===== src/rtl/dest_track.sv =====
// dest_track: destination/write-enable tracker for the EX, MEM and WB stages,
// with an optional load-use interlock.
// Build macro DEST_TRACK_LOAD_STALL_EN enables the load-use stall and its
// saturating event counter; without it stall and stall_cnt are tied to 0.
module dest_track #(
   parameter int CNT_W = 8
) (
   input  logic             clk,
   input  logic             rst_n,
   input  logic             id_valid,
   input  logic [3:0]       id_rd,
   input  logic             id_wr,
   input  logic             id_load,
   input  logic [3:0]       id_A,
   input  logic [3:0]       id_B,
   input  logic             flush,
   output logic [3:0]       ex_rd,
   output logic [3:0]       mem_rd,
   output logic [3:0]       wb_rd,
   output logic             ctrl_ex,
   output logic             ctrl_mem,
   output logic             ctrl_wb,
   output logic             ex_load,
   output logic             stall,
   output logic [CNT_W-1:0] stall_cnt
);

   logic [3:0] ex_rd_q, ex_rd_d;
   logic       ex_ctrl_q, ex_ctrl_d;
   logic       ex_load_q, ex_load_d;
   logic [3:0] mem_rd_q, wb_rd_q;
   logic       mem_ctrl_q, wb_ctrl_q;
   logic       stall_w;

`ifdef DEST_TRACK_LOAD_STALL_EN
   logic             hazard;
   logic [CNT_W-1:0] cnt_q, cnt_d;

   // Load in EX whose result is needed by the decoding instruction; a single
   // compare per source, so id_A==id_B still yields one hazard.
   always_comb begin
      hazard = ex_ctrl_q & ex_load_q & id_valid &
               ((ex_rd_q == id_A) | (ex_rd_q == id_B));
      stall_w = hazard & ~flush;
   end

   // Stall-event counter, saturating at all-ones.
   always_comb begin
      cnt_d = cnt_q;
      if (stall_w && (cnt_q != {CNT_W{1'b1}}))
         cnt_d = cnt_q + 1'b1;
   end

   // Counter register.
   always_ff @(posedge clk or negedge rst_n) begin
      if (!rst_n) cnt_q <= '0;
      else        cnt_q <= cnt_d;
   end

   assign stall_cnt = cnt_q;
`else
   // Loads complete in EX in this build: no interlock, sources are not needed.
   logic unused_src;
   assign unused_src = ^{id_A, id_B};
   assign stall_w    = 1'b0;
   assign stall_cnt  = '0;
`endif

   // EX slot next state: flush wins over stall, both insert a bubble.
   always_comb begin
      ex_rd_d   = id_rd;
      ex_ctrl_d = id_wr & id_valid;
      ex_load_d = id_load & id_valid;
      if (flush || stall_w) begin
         ex_rd_d   = 4'd0;
         ex_ctrl_d = 1'b0;
         ex_load_d = 1'b0;
      end
   end

   // Slot registers; MEM and WB advance every cycle, even during a stall,
   // so the offending load leaves EX and one stall cycle is enough.
   always_ff @(posedge clk or negedge rst_n) begin
      if (!rst_n) begin
         ex_rd_q    <= 4'd0;
         ex_ctrl_q  <= 1'b0;
         ex_load_q  <= 1'b0;
         mem_rd_q   <= 4'd0;
         mem_ctrl_q <= 1'b0;
         wb_rd_q    <= 4'd0;
         wb_ctrl_q  <= 1'b0;
      end else begin
         ex_rd_q    <= ex_rd_d;
         ex_ctrl_q  <= ex_ctrl_d;
         ex_load_q  <= ex_load_d;
         mem_rd_q   <= ex_rd_q;
         mem_ctrl_q <= ex_ctrl_q;
         wb_rd_q    <= mem_rd_q;
         wb_ctrl_q  <= mem_ctrl_q;
      end
   end

   assign ex_rd    = ex_rd_q;
   assign ctrl_ex  = ex_ctrl_q;
   assign ex_load  = ex_load_q;
   assign mem_rd   = mem_rd_q;
   assign ctrl_mem = mem_ctrl_q;
   assign wb_rd    = wb_rd_q;
   assign ctrl_wb  = wb_ctrl_q;
   assign stall    = stall_w;

endmodule


===== config.mk =====
export PLATFORM = asap7
export DESIGN_NAME = dest_track
export DESIGN_NICKNAME = d
export VERILOG_FILES = /design/src/rtl/dest_track.sv
export SDC_FILE = /design/constraint.sdc
export NUM_CORES = 1
export LEC_CHECK = 0
export ABC_AREA = 0
export ABC_CLOCK_PERIOD_IN_PS = 110
export BUFFER_PORTS_ARGS = -buffer_cell BUFx3_ASAP7_75t_R
export CAP_MARGIN = 30
export CORE_ASPECT_RATIO = 0.9
export CORE_UTILIZATION = 42
export CORNER = TC
export DETAILED_ROUTE_END_ITERATION = 8
export PLACE_DENSITY = 0.87
export SLEW_MARGIN = 25
export SYNTH_ARGS = -nofsm -noshare
export SYNTH_HDL_FRONTEND = slang
export SYNTH_SLANG_ARGS = --single-unit

===== constraint.sdc =====
# times in ps, capacitances in fF
create_clock -name clk -period 110 [get_ports clk]
set_clock_uncertainty 10 [all_clocks]
set_input_delay 0 -clock clk [delete_from_list [all_inputs] [get_ports clk]]
set_output_delay 0 -clock clk [all_outputs]
set_load 1 [all_outputs]

* Word level (Yosys, flattened, before mapping)
Index checks and enable logic that the tools add are counted.
** Operators by class
- Multiplexer cells :: 3
- Bitwise operators :: 2
** Operator list (count)
- $mux W4 :: 1
- $and A1 B1 Y1 :: 2
- $mux W1 :: 2
** Word-level totals
- Bits in registers :: 16
- Bits of input ports :: 18
- Logic and storage cells :: 12

* Longest topological paths before layout
Gate-level depths: netlist (run 1).
- Depth in word-level cells :: 2
- Mapped depth :: 2

* Worst setup path after synthesis (run 1)
No wires, ideal clock.
- Path kind :: register to register
- From :: reg ex_ctrl_q, in the netlist ctrl_ex
- To :: reg mem_ctrl_q, in the netlist ctrl_mem
- Library setup time :: 27.5 ps
- Arrival time :: 65.6 ps
- Data required time :: 72.5 ps
- Path slack :: 6.8 ps
- Stages on the path, launching flop included :: 2
- Period minus slack after synthesis :: 103.2 ps
- Path through :: DFFASRHQNx1 INVx1
** RTL lines
- start, declared :: RTL line 29 : logic ex_ctrl_q, ex_ctrl_d;
- start signal, assigned :: RTL line 94 : ex_ctrl_q <= ex_ctrl_d;
- end signal, assigned :: RTL line 97 : mem_ctrl_q <= ex_ctrl_q;
- end, declared :: RTL line 32 : logic mem_ctrl_q, wb_ctrl_q;
No word-level cell between the ends.

* Final worst setup path (run 1)
- From :: reg ex_ctrl_q, in the netlist ctrl_ex
- To :: out ctrl_ex
** RTL lines
- end, declared :: RTL line 20 : output logic ctrl_ex,
No word-level cell between the ends.

==> out/results.tsv, run 1 <==
metric	value	unit
p_sw	0.0752	mW
grt_max_degree	17	
worst_pin_slew	68.3	ps
synthDistinctLibCells	9	
fmax	6.84	GHz
core_area	19.0	um2
p_leak	9.77	nW
drt_first_pass_iters	2	
grt_pass1_wl	256	um
synth_comb_area_leader	buffers and inverters	
cts.clk_slew.worst_paths	25	ps
yosysTopAreaCell	DFFASRHQNx1	
hold_path.class	input pin to flip-flop	
r2r_cells	2	
pre_cts_ws	3.83	ps
io_pins	43	
p_per_area	18500	nW/um2
synth_compound_area_frac	0	
via_per_inst	4.07	
yosys.area_share.adder	0	
cts-root-buf	BUFx2	
rsz0062_at_grt	yes	
vias	611	
synth-simple-area-share	0.103	
required	100	ps
fp-row-count	15	
syn_inst	50	
synth_area	8.47	um2
start_kind	flip-flop	
drive_above_1_share	0.525	
m2_length	37	um
synth_top_cell_area_share	0.716	
cts_resized	0	
final.setup.worst_slack	-36.2	ps
final_antenna_net_count	0	
wire_per_inst	1.07	um
dieArea	42.1	um2
slew_violations	0	
hold_violations	0	
diodes	0	
drt_iter0_markers	5	
final_nets	140	
dpl.hpwl	116	um
cts.sinks	16	
fin_crit	146	ps
netlist_top_cells_area	DFFASRHQNx1 72%, INVx1 8.3%, BUFx2 7.7%, AND3x4 4.8%, AND2x4 3.4%	
status	finished with violations	
critPathSlowestCell	DFFASRHQNx1	
period_share	1.33	
grtUsageTotal	0.0525	
ys_ff_latch	16	
async_reset_ff_frac	1.00	
power_frac_comb	0.230	
path_class	flip-flop to primary output	
vdd_drop_max	6.66	mV
numCtsBuffers	3	
crit_chain	INVx1 -> BUFx3	
insertion_delay	42	ps
die_x	6.73	um
path_max_fanout	2	
wl_m3	83	um
die_h	6.26	um
p_total	0.263	mW
arrival	136	ps
synth_common_cells	16 x DFFASRHQNx1, 16 x INVx1, 9 x BUFx2	
initial_core_util	0.445	
setup_viol	20	
ys.flop_type	DFFASRHQNx1	
yosys_warnings	1	
gp_congestion	0.500	
ys_seq_area_frac	0.716	
syn-mean-instance-area	0.169	um2
slew_headroom	0.787	
wl	160	um
cts_tree	built	
grt_pass1_vias	630	
portBuffers	25	
synthXorXnorAreaFrac	0	
drc_errors	0	
seq_power_share	0.483	
cpPeakStageDelay	59	ps
overflow	0	
m4RoutedLength	26	um
switching_share	0.287	
cts_buffer_depth	2	
syn_to_final_growth	67.6	%
cp-end-kind	primary output	
pwr-share-clk	0.286	
min_path_cells	5	
h-tree-depth	1	
maxCapViolations	0	
intPower	0.187	mW
failed_checks	setup timing	
==> cell usage in the layout, fill, tap and decap left out <==
cell type	count
TIELOx1	9
TIEHIx1	16
BUFx3	29
AND3x4	2
INVx1	16
AND2x2	2
AND2x4	2
DFFASRHQNx1	16
BUFx2	27
INVx4	1
==> flip-flops by register name, summed over array words and instances, names as in the netlist <==
| register | count |
|---|---|
| ex_rd | 4 |
| mem_rd | 4 |
| wb_rd | 4 |
| ctrl_ex | 1 |
| ctrl_mem | 1 |
| ctrl_wb | 1 |
| ex_load | 1 |
==> metal layers <==
metal	vias to the layer above	share of wire	global-route usage
M7	-	0	0
M6	0	0	0
M5	0	0.075	0.0331
M4	18	0.16	0.0396
M3	46	0.52	0.111
M2	308	0.23	0.0752
M1	239	-	-
==> cell type report <==
class / count / area, um2
clock buffers: 3 / 0.219
fillers: 108 / 4.83
inverters: 17 / 0.787
multi-input cells: 6 / 0.875
flip-flops and latches: 16 / 6.07
well taps: 30 / 0.875
tie cells: 25 / 1.09
repair buffers: 53 / 4.29
==> power by group through the flow <==
stage,Clock (mW),Combinational [mW],Sequential (mW)
after global placement,0,0.0424,0.130
after CTS,0.0769,0.0588,0.127
after detailed placement,0,0.0431,0.131
after floorplan,0,0.0233,0.130
after global routing,0.0822,0.0639,0.127
final,0.0752,0.0604,0.127
==> path summary, 6_finish.rpt <==
path                                     start                  to  slack, ps
max                          ctrl_ex$_DFF_PN0_             ctrl_ex        -36
min reg2reg                mem_rd[2]$_DFF_PN0_  wb_rd[2]$_DFF_PN0_         37
max reg2reg                  ctrl_ex$_DFF_PN0_  ctrl_mem$_DFF_PN0_         -7
min                                      flush  ex_rd[0]$_DFF_PN0_          4
max in group asynchronous                rst_n  ex_rd[1]$_DFF_PN0_         54
min in group asynchronous                rst_n  wb_rd[0]$_DFF_PN0_         13
==> logic make-up after synthesis <==
kind of cell	count (synthesis)
flops	16
other cells	2
buf+inv	26
simple gates	6
==> critical path, delay by kind of cell (launching register included) <==
kind	cells	cell delay, ps
flops	1	59
buf+inv	2	35
==> what timing repair did <==
| item | 4_1_cts | 5_1_grt |
|---|---|---|
| hold buffers | 24 | 0 |
| setup buffers | 3 | 1 |
| hold endpoints to repair | 22 | 0 |
| setup endpoints to repair | 16 | 19 |
==> metrics by stage <==
stage               cells  setup TNS [ps]   util  area [um2]  hold WS (ps)
floorplan              73               0      -        9.48         -31.2
global placement      119               0  0.625        11.9         -7.80
detailed placement    119               0  0.625        11.9         -6.94
CTS                   149            -558  0.742        14.1          1.00
global route          150            -657  0.746        14.2          2.17
finish                150            -541  0.746        14.2          3.74
(Power assumes the default switching activity.)
==> run 2, diff against run 1 <==
--- a/config.mk
+++ b/config.mk
@@ -5,7 +5,7 @@
 export SDC_FILE = /design/constraint.sdc
 export NUM_CORES = 1
 export LEC_CHECK = 0
-export ABC_AREA = 0
+export ABC_AREA = 1
 export ABC_CLOCK_PERIOD_IN_PS = 110
 export BUFFER_PORTS_ARGS = -buffer_cell BUFx3_ASAP7_75t_R
 export CAP_MARGIN = 30
==> run 2 against run 1 <==
Against the previous run:
- the run still ends with setup timing unresolved
- hold slack better by 4.1 ps
- critical path depth did not move
- die area grew 1.3%
- design area is 6.1% higher
- cell count is 11% higher
- combinational power increased by 7.6%
- synthesized cell count grew 14%
- largest power group unchanged
- count of clock-buffer cells in the layout rose by 1
- via count increased by 8.0%
- maximum frequency fell by 0.96%
- sequential share of layout area decreased by 2.4 points
- core utilization increased by 3.6 points
==> out/results.tsv, run 2 <==
metric	value	unit	change
initial_core_util	0.448		+0.00325
drc_errors	0		unchanged
arrival	138	ps	about the same
start_kind	flip-flop		
async_reset_ff_frac	1.00		unchanged
gp_congestion	0.489		-2.1%
final.setup.worst_slack	-37.6	ps	-1.41 ps
register_area	6.07	um2	unchanged
die_h	6.30	um	+0.64%
cts-root-buf	BUFx2		
yosys.area_share.adder	0		unchanged
cp-end-kind	primary output		
fp-row-count	15		unchanged
drt_first_pass_iters	2		unchanged
multi_input_area	0.671	um2	-23%
setup_tns	-582	ps	-41.2 ps
required	100	ps	about the same
final_common_cell	BUFx2		
p_per_area	20100	nW/um2	+8.8%
die_x	6.78	um	+0.67%
rr_startpoint	mem_rd[2]$_DFF_PN0_		
overflow	0		unchanged
crit_chain	INVx1 -> BUFx3		
synth_comb_area_leader	buffers and inverters		
synth_area	8.63	um2	+1.9%
m2_length	47	um	+27%
slew_headroom	0.793		+0.00660
syn_to_final_growth	74.5	%	
ys_ff_latch	16		unchanged
grt_max_degree	17		unchanged
synthXorXnorAreaFrac	0		unchanged
syn-mean-instance-area	0.151	um2	-11%
cts_resized	0		unchanged
fmax	6.78	GHz	-0.96%
period_share	1.34		+0.0129
placed_area	11.9	um2	+0.12%
path_class	flip-flop to primary output		
netlist_top_cells_area	DFFASRHQNx1 70%, INVx1 12%, BUFx2 7.6%, NOR2x1 4.1%, NOR3x1 3.7%		
wl_m3	87	um	+4.8%
io_pins	43		unchanged
diodes	0		unchanged
r2r_slack	-6	ps	about the same
critPathSlowestCell	DFFASRHQNx1		
drive_above_1_share	0.485		-0.0397
fin_crit	148	ps	+1.41 ps
m4RoutedLength	28	um	+7.7%
status	finished with violations		
synth_most_common_cell	INVx1		
grt_pass1_vias	740		+17%
synth-simple-area-share	0.0777		-0.0256
path_max_fanout	2		unchanged
hold_path.class	input pin to async pin		
ys.flop_type	DFFASRHQNx1		
yosys_warnings	1		unchanged
numCtsBuffers	3		unchanged
yosysTopAreaCell	DFFASRHQNx1		
cts.clk_slew.worst_paths	29	ps	+3 ps
cts_buffer_depth	2		unchanged
via_per_inst	3.98		-2.4%
slew_violations	0		unchanged
setup_viol	21		+5.0%
dieArea	42.7	um2	+1.3%
failed_checks	setup timing		
h-tree-depth	1		unchanged
cpPeakStageDelay	60	ps	about the same
cts_tree	built		
dpl.hpwl	116	um	about the same
grt_pass1_wl	296	um	+16%
vias	660		+8.0%
synth_top_cell_area_share	0.703		-0.0133
cts.sinks	16		unchanged
final_cell_mix	35 x BUFx2, 30 x BUFx3, 23 x INVx1		
grtUsageTotal	0.0570		+0.00458
synth_compound_area_frac	0		unchanged
r2r_end	wb_rd[2]$_DFF_PN0_		
drt_iter0_markers	2		-3
vdd_drop_max	9.16	mV	+38%
final_antenna_net_count	0		unchanged
syn_inst	57		+14%
synth_common_cells	23 x INVx1, 16 x DFFASRHQNx1, 9 x BUFx2, 4 x NOR2x1, 2 x NOR3x1		
synthDistinctLibCells	8		-1
p_leak	10.1	nW	+3.5%
maxCapViolations	0		unchanged
fillers	88		-19%
design_area	15.1	um2	+6.1%
ys_seq_area_frac	0.703		-0.0133
wl	173	um	+8.1%
hold_violations	0		unchanged
worst_pin_slew	66.2	ps	-2.11 ps
wire_per_inst	1.04	um	-2.3%
core_area	19.2	um2	+1.1%
insertion_delay	44	ps	+2 ps
portBuffers	25		unchanged
r2r_cells	2		unchanged
final_nets	155		+11%
rsz0062_at_grt	yes		
run 2: cells by family after synthesis:
family / after synthesis
AND/OR/NAND/NOR: 6
other: 2
flip-flops: 16
buffers and inverters: 33
run 2: how the worst max path moves through the flow:
stage	startpoint	to	depth (start not counted)
2_1_floorplan	ctrl_ex$_DFF_PN0_	ctrl_mem$_DFF_PN0_	1
3_3_place_gp	ex_rd[1]$_DFF_PN0_	mem_rd[1]$_DFF_PN0_	1
3_5_place_dp	mem_rd[2]$_DFF_PN0_	wb_rd[2]$_DFF_PN0_	1
4_1_cts	ctrl_mem$_DFF_PN0_	ctrl_mem	2
5_1_grt	mem_rd[1]$_DFF_PN0_	mem_rd[1]	2
6_report	ctrl_mem$_DFF_PN0_	ctrl_mem	2
run 2: critical path, delay by kind of cell, from the launching register on:
| kind | cells | cell delay, ps |
|---|---|---|
| flip-flops | 1 | 60 |
| buffers and inverters | 2 | 34 |
run 2: stage by stage:
step / utilization / power [mW] / setup slack [ps] / hold WS, ps / cells
5_1_grt: 0.783 / 0.314 / -46.6 / 9.39 / 166
3_3_place_gp: 0.618 / 0.171 / 9.88 / -8.04 / 125
2_1_floorplan: - / 0.155 / 6.85 / -31.2 / 80
3_5_place_dp: 0.618 / 0.172 / 6.10 / -7.49 / 125
4_1_cts: 0.778 / 0.302 / -39.1 / 7.64 / 165
6_report: 0.783 / 0.303 / -37.6 / 7.83 / 166
run 2: area by class of cell:
cell class / count / share of cell area
multi-input combinational: 6 / 0.0445
sequential: 16 / 0.403
timing repair buffer: 62 / 0.329
tap: 30 / 0.0581
inverter: 23 / 0.0668
clock buffer: 4 / 0.0261
tie: 25 / 0.0726
run 2: power breakdown:
| group | internal, mW | switching, mW | total, mW |
|---|---|---|---|
| clock | 0.0584 | 0.0529 | 0.111 |
| sequential | 0.124 | 0.00233 | 0.127 |
| combinational | 0.0360 | 0.0290 | 0.0650 |
run 2: what timing repair did:
item / CTS / global route
endpoints found under the setup margin: 16 / 20
setup buffers: 4 / 3
pin swaps: 0 / 0
hold endpoints to repair: 22 / 0
hold buffers: 32 / 0
run 2: per-layer routing:
| layer | GRT usage | vias to the layer above | part of all wire |
|---|---|---|---|
| M4 | 0.0443 | 16 | 0.16 |
| M3 | 0.117 | 51 | 0.50 |
| M5 | 0.0285 | 0 | 0.052 |
| M6 | 0 | 0 | 0 |
| M7 | 0 | - | 0 |
| M1 | - | 270 | - |
| M2 | 0.0911 | 323 | 0.27 |
==> run 3, diff against run 2 <==
--- a/config.mk
+++ b/config.mk
@@ -9,8 +9,10 @@
 export ABC_CLOCK_PERIOD_IN_PS = 110
 export BUFFER_PORTS_ARGS = -buffer_cell BUFx3_ASAP7_75t_R
 export CAP_MARGIN = 30
+export CELL_PAD_IN_SITES_DETAIL_PLACEMENT = 0
+export CELL_PAD_IN_SITES_GLOBAL_PLACEMENT = 1
 export CORE_ASPECT_RATIO = 0.9
-export CORE_UTILIZATION = 42
+export CORE_UTILIZATION = 31
 export CORNER = TC
 export DETAILED_ROUTE_END_ITERATION = 8
 export PLACE_DENSITY = 0.87
==> run 3 against run 2 <==
Against the previous run:
- the run still ends with setup timing unresolved
- count of clock-buffer cells in the layout unchanged
- largest cell class unchanged
- largest power group unchanged
- routed wire length decreased by 8.1%
- global-route usage decreased by 1.5 points
- clock power about the same
- critical path depth unchanged
- cell count increased by 2.4%
==> out/results.tsv, run 3 (synthesis results as in run 2) <==
metric	value	unit	change
dieArea	53.0	um2	+24%
hold_violations	0		unchanged
rsz0062_at_grt	yes		
cp-end-kind	primary output		
period_share	1.34		-0.00586
slew_headroom	0.788		-0.00487
final_cells	170		+2.4%
setup_tns	-565	ps	+16.5 ps
io_pins	43		unchanged
final.setup.worst_slack	-36.9	ps	+0.644 ps
p_per_area	19900	nW/um2	-1.1%
overflow	0		unchanged
die_h	7.01	um	+11%
r2r_cells	2		unchanged
cts.sinks	16		unchanged
drive_above_1_share	0.478		-0.00768
core_area	26.8	um2	+39%
wire_per_inst	0.935	um	-10%
placed_cells	131		+4.8%
cp-startpoint	mem_rd[3]$_DFF_PN0_		
slew_violations	0		unchanged
vdd_drop_max	8.88	mV	-3.0%
post-route-util	0.563		-0.220
path_max_fanout	2		unchanged
status	finished with violations		
vias	654		-0.91%
register_area	6.07	um2	unchanged
diodes	0		unchanged
cts_tree	built		
setup_viol	19		-9.5%
maxCapViolations	0		unchanged
required	100	ps	about the same
fmax	6.81	GHz	+0.44%
final_common_cell	BUFx2		
path_class	flip-flop to primary output		
via_per_inst	3.85		-3.2%
grt_max_degree	17		unchanged
p_total	0.300	mW	-1.1%
hold_path.class	input pin to async pin		
arrival	137	ps	about the same
die_x	7.56	um	+12%
cts.clk_slew.worst_paths	27	ps	about the same
start_kind	flip-flop		
wl	159	um	-8.1%
placed_area	12.1	um2	+1.5%
r2r_slack	-9	ps	-3 ps
cts-root-buf	BUFx2		
insertion_delay	43	ps	about the same
dpl.hpwl	110	um	-5.1%
rr_startpoint	mem_rd[3]$_DFF_PN0_		
p_leak	9.80	nW	-3.1%
grtUsageTotal	0.0424		-0.0147
failed_checks	setup timing		
final_cell_mix	35 x BUFx2, 28 x BUFx3, 23 x INVx1		
drt_iter0_markers	10		+8
final_antenna_net_count	0		unchanged
drt_first_pass_iters	3		+1
cts_buffer_depth	2		unchanged
multi_input_area	0.671	um2	unchanged
r2r_end	wb_rd[3]$_DFF_PN0_		
final_nets	153		-1.3%
design_area	15.1	um2	unchanged
drc_errors	0		unchanged
fp-row-count	18		+3
h-tree-depth	1		unchanged
syn_to_final_growth	74.5	%	unchanged
fillers	152		+73%
numCtsBuffers	3		unchanged
fin_crit	147	ps	-0.644 ps
gp_congestion	0.460		-6.0%
portBuffers	25		unchanged
grt_pass1_vias	683		-7.7%
initial_core_util	0.322		-0.126
grt_pass1_wl	275	um	-7.1%
worst_pin_slew	67.7	ps	+1.56 ps
==> run 3: changes by cell type in the layout (fill, tap and decap cells not counted) <==
cell   change
BUFx3      -2
==> run 3: worst max path at each step <==
stage	end	slack, ps	cells after the start
final	mem_rd[3]	-37	2
after global routing	mem_rd[2]	-46	2
after CTS	mem_rd[3]	-39	2
after detailed placement	wb_rd[3]$_DFF_PN0_	7	1
after global placement	mem_rd[3]$_DFF_PN0_	10	1
after floorplan	ctrl_mem$_DFF_PN0_	7	1
==> run 3: layout make-up <==
type / count / share of cell area
Timing Repair Buffer: 60 / 0.318
Inverter: 23 / 0.0668
Multi-Input combinational cell: 6 / 0.0445
Tap cell: 36 / 0.0697
Clock buffer: 4 / 0.0261
Sequential cell: 16 / 0.403
Tie cell: 25 / 0.0726
==> run 3: where the power goes <==
group | internal [mW] | switching (mW)
combinational | 0.0350 | 0.0280
sequential | 0.124 | 0.00229
clock | 0.0584 | 0.0516
total | 0.218 | 0.0819
==> run 3: per-stage QoR <==
stage | hold slack (ps) | setup WS (ps)
after global placement | -7.73 | 9.84
after floorplan | -31.2 | 6.85
after detailed placement | -7.06 | 7.13
final | 9.14 | -36.9
after CTS | 8.41 | -38.8
after global routing | 12.1 | -45.6
==> run 3: worst max-delay path, stage by stage, from the launching register on <==
cell	delay, ps
DFFASRHQNx1	60
INVx1	15
BUFx3	19
==> run 3: timing repair <==
item	in CTS	in global routing
resized for setup	0	0
hold buffers	32	0
setup endpoints to repair	16	19
setup buffers	3	1
hold endpoints to repair	22	0
==> run 3: routing by layer <==
layer / global-route usage / up-vias / routed length [um]
M7: 0 / - / 0
M6: 0 / 0 / 0
M5: 0.0190 / 0 / 8
M4: 0.0316 / 18 / 24
M3: 0.101 / 44 / 88
M2: 0.0538 / 326 / 38
M1: - / 266 / -
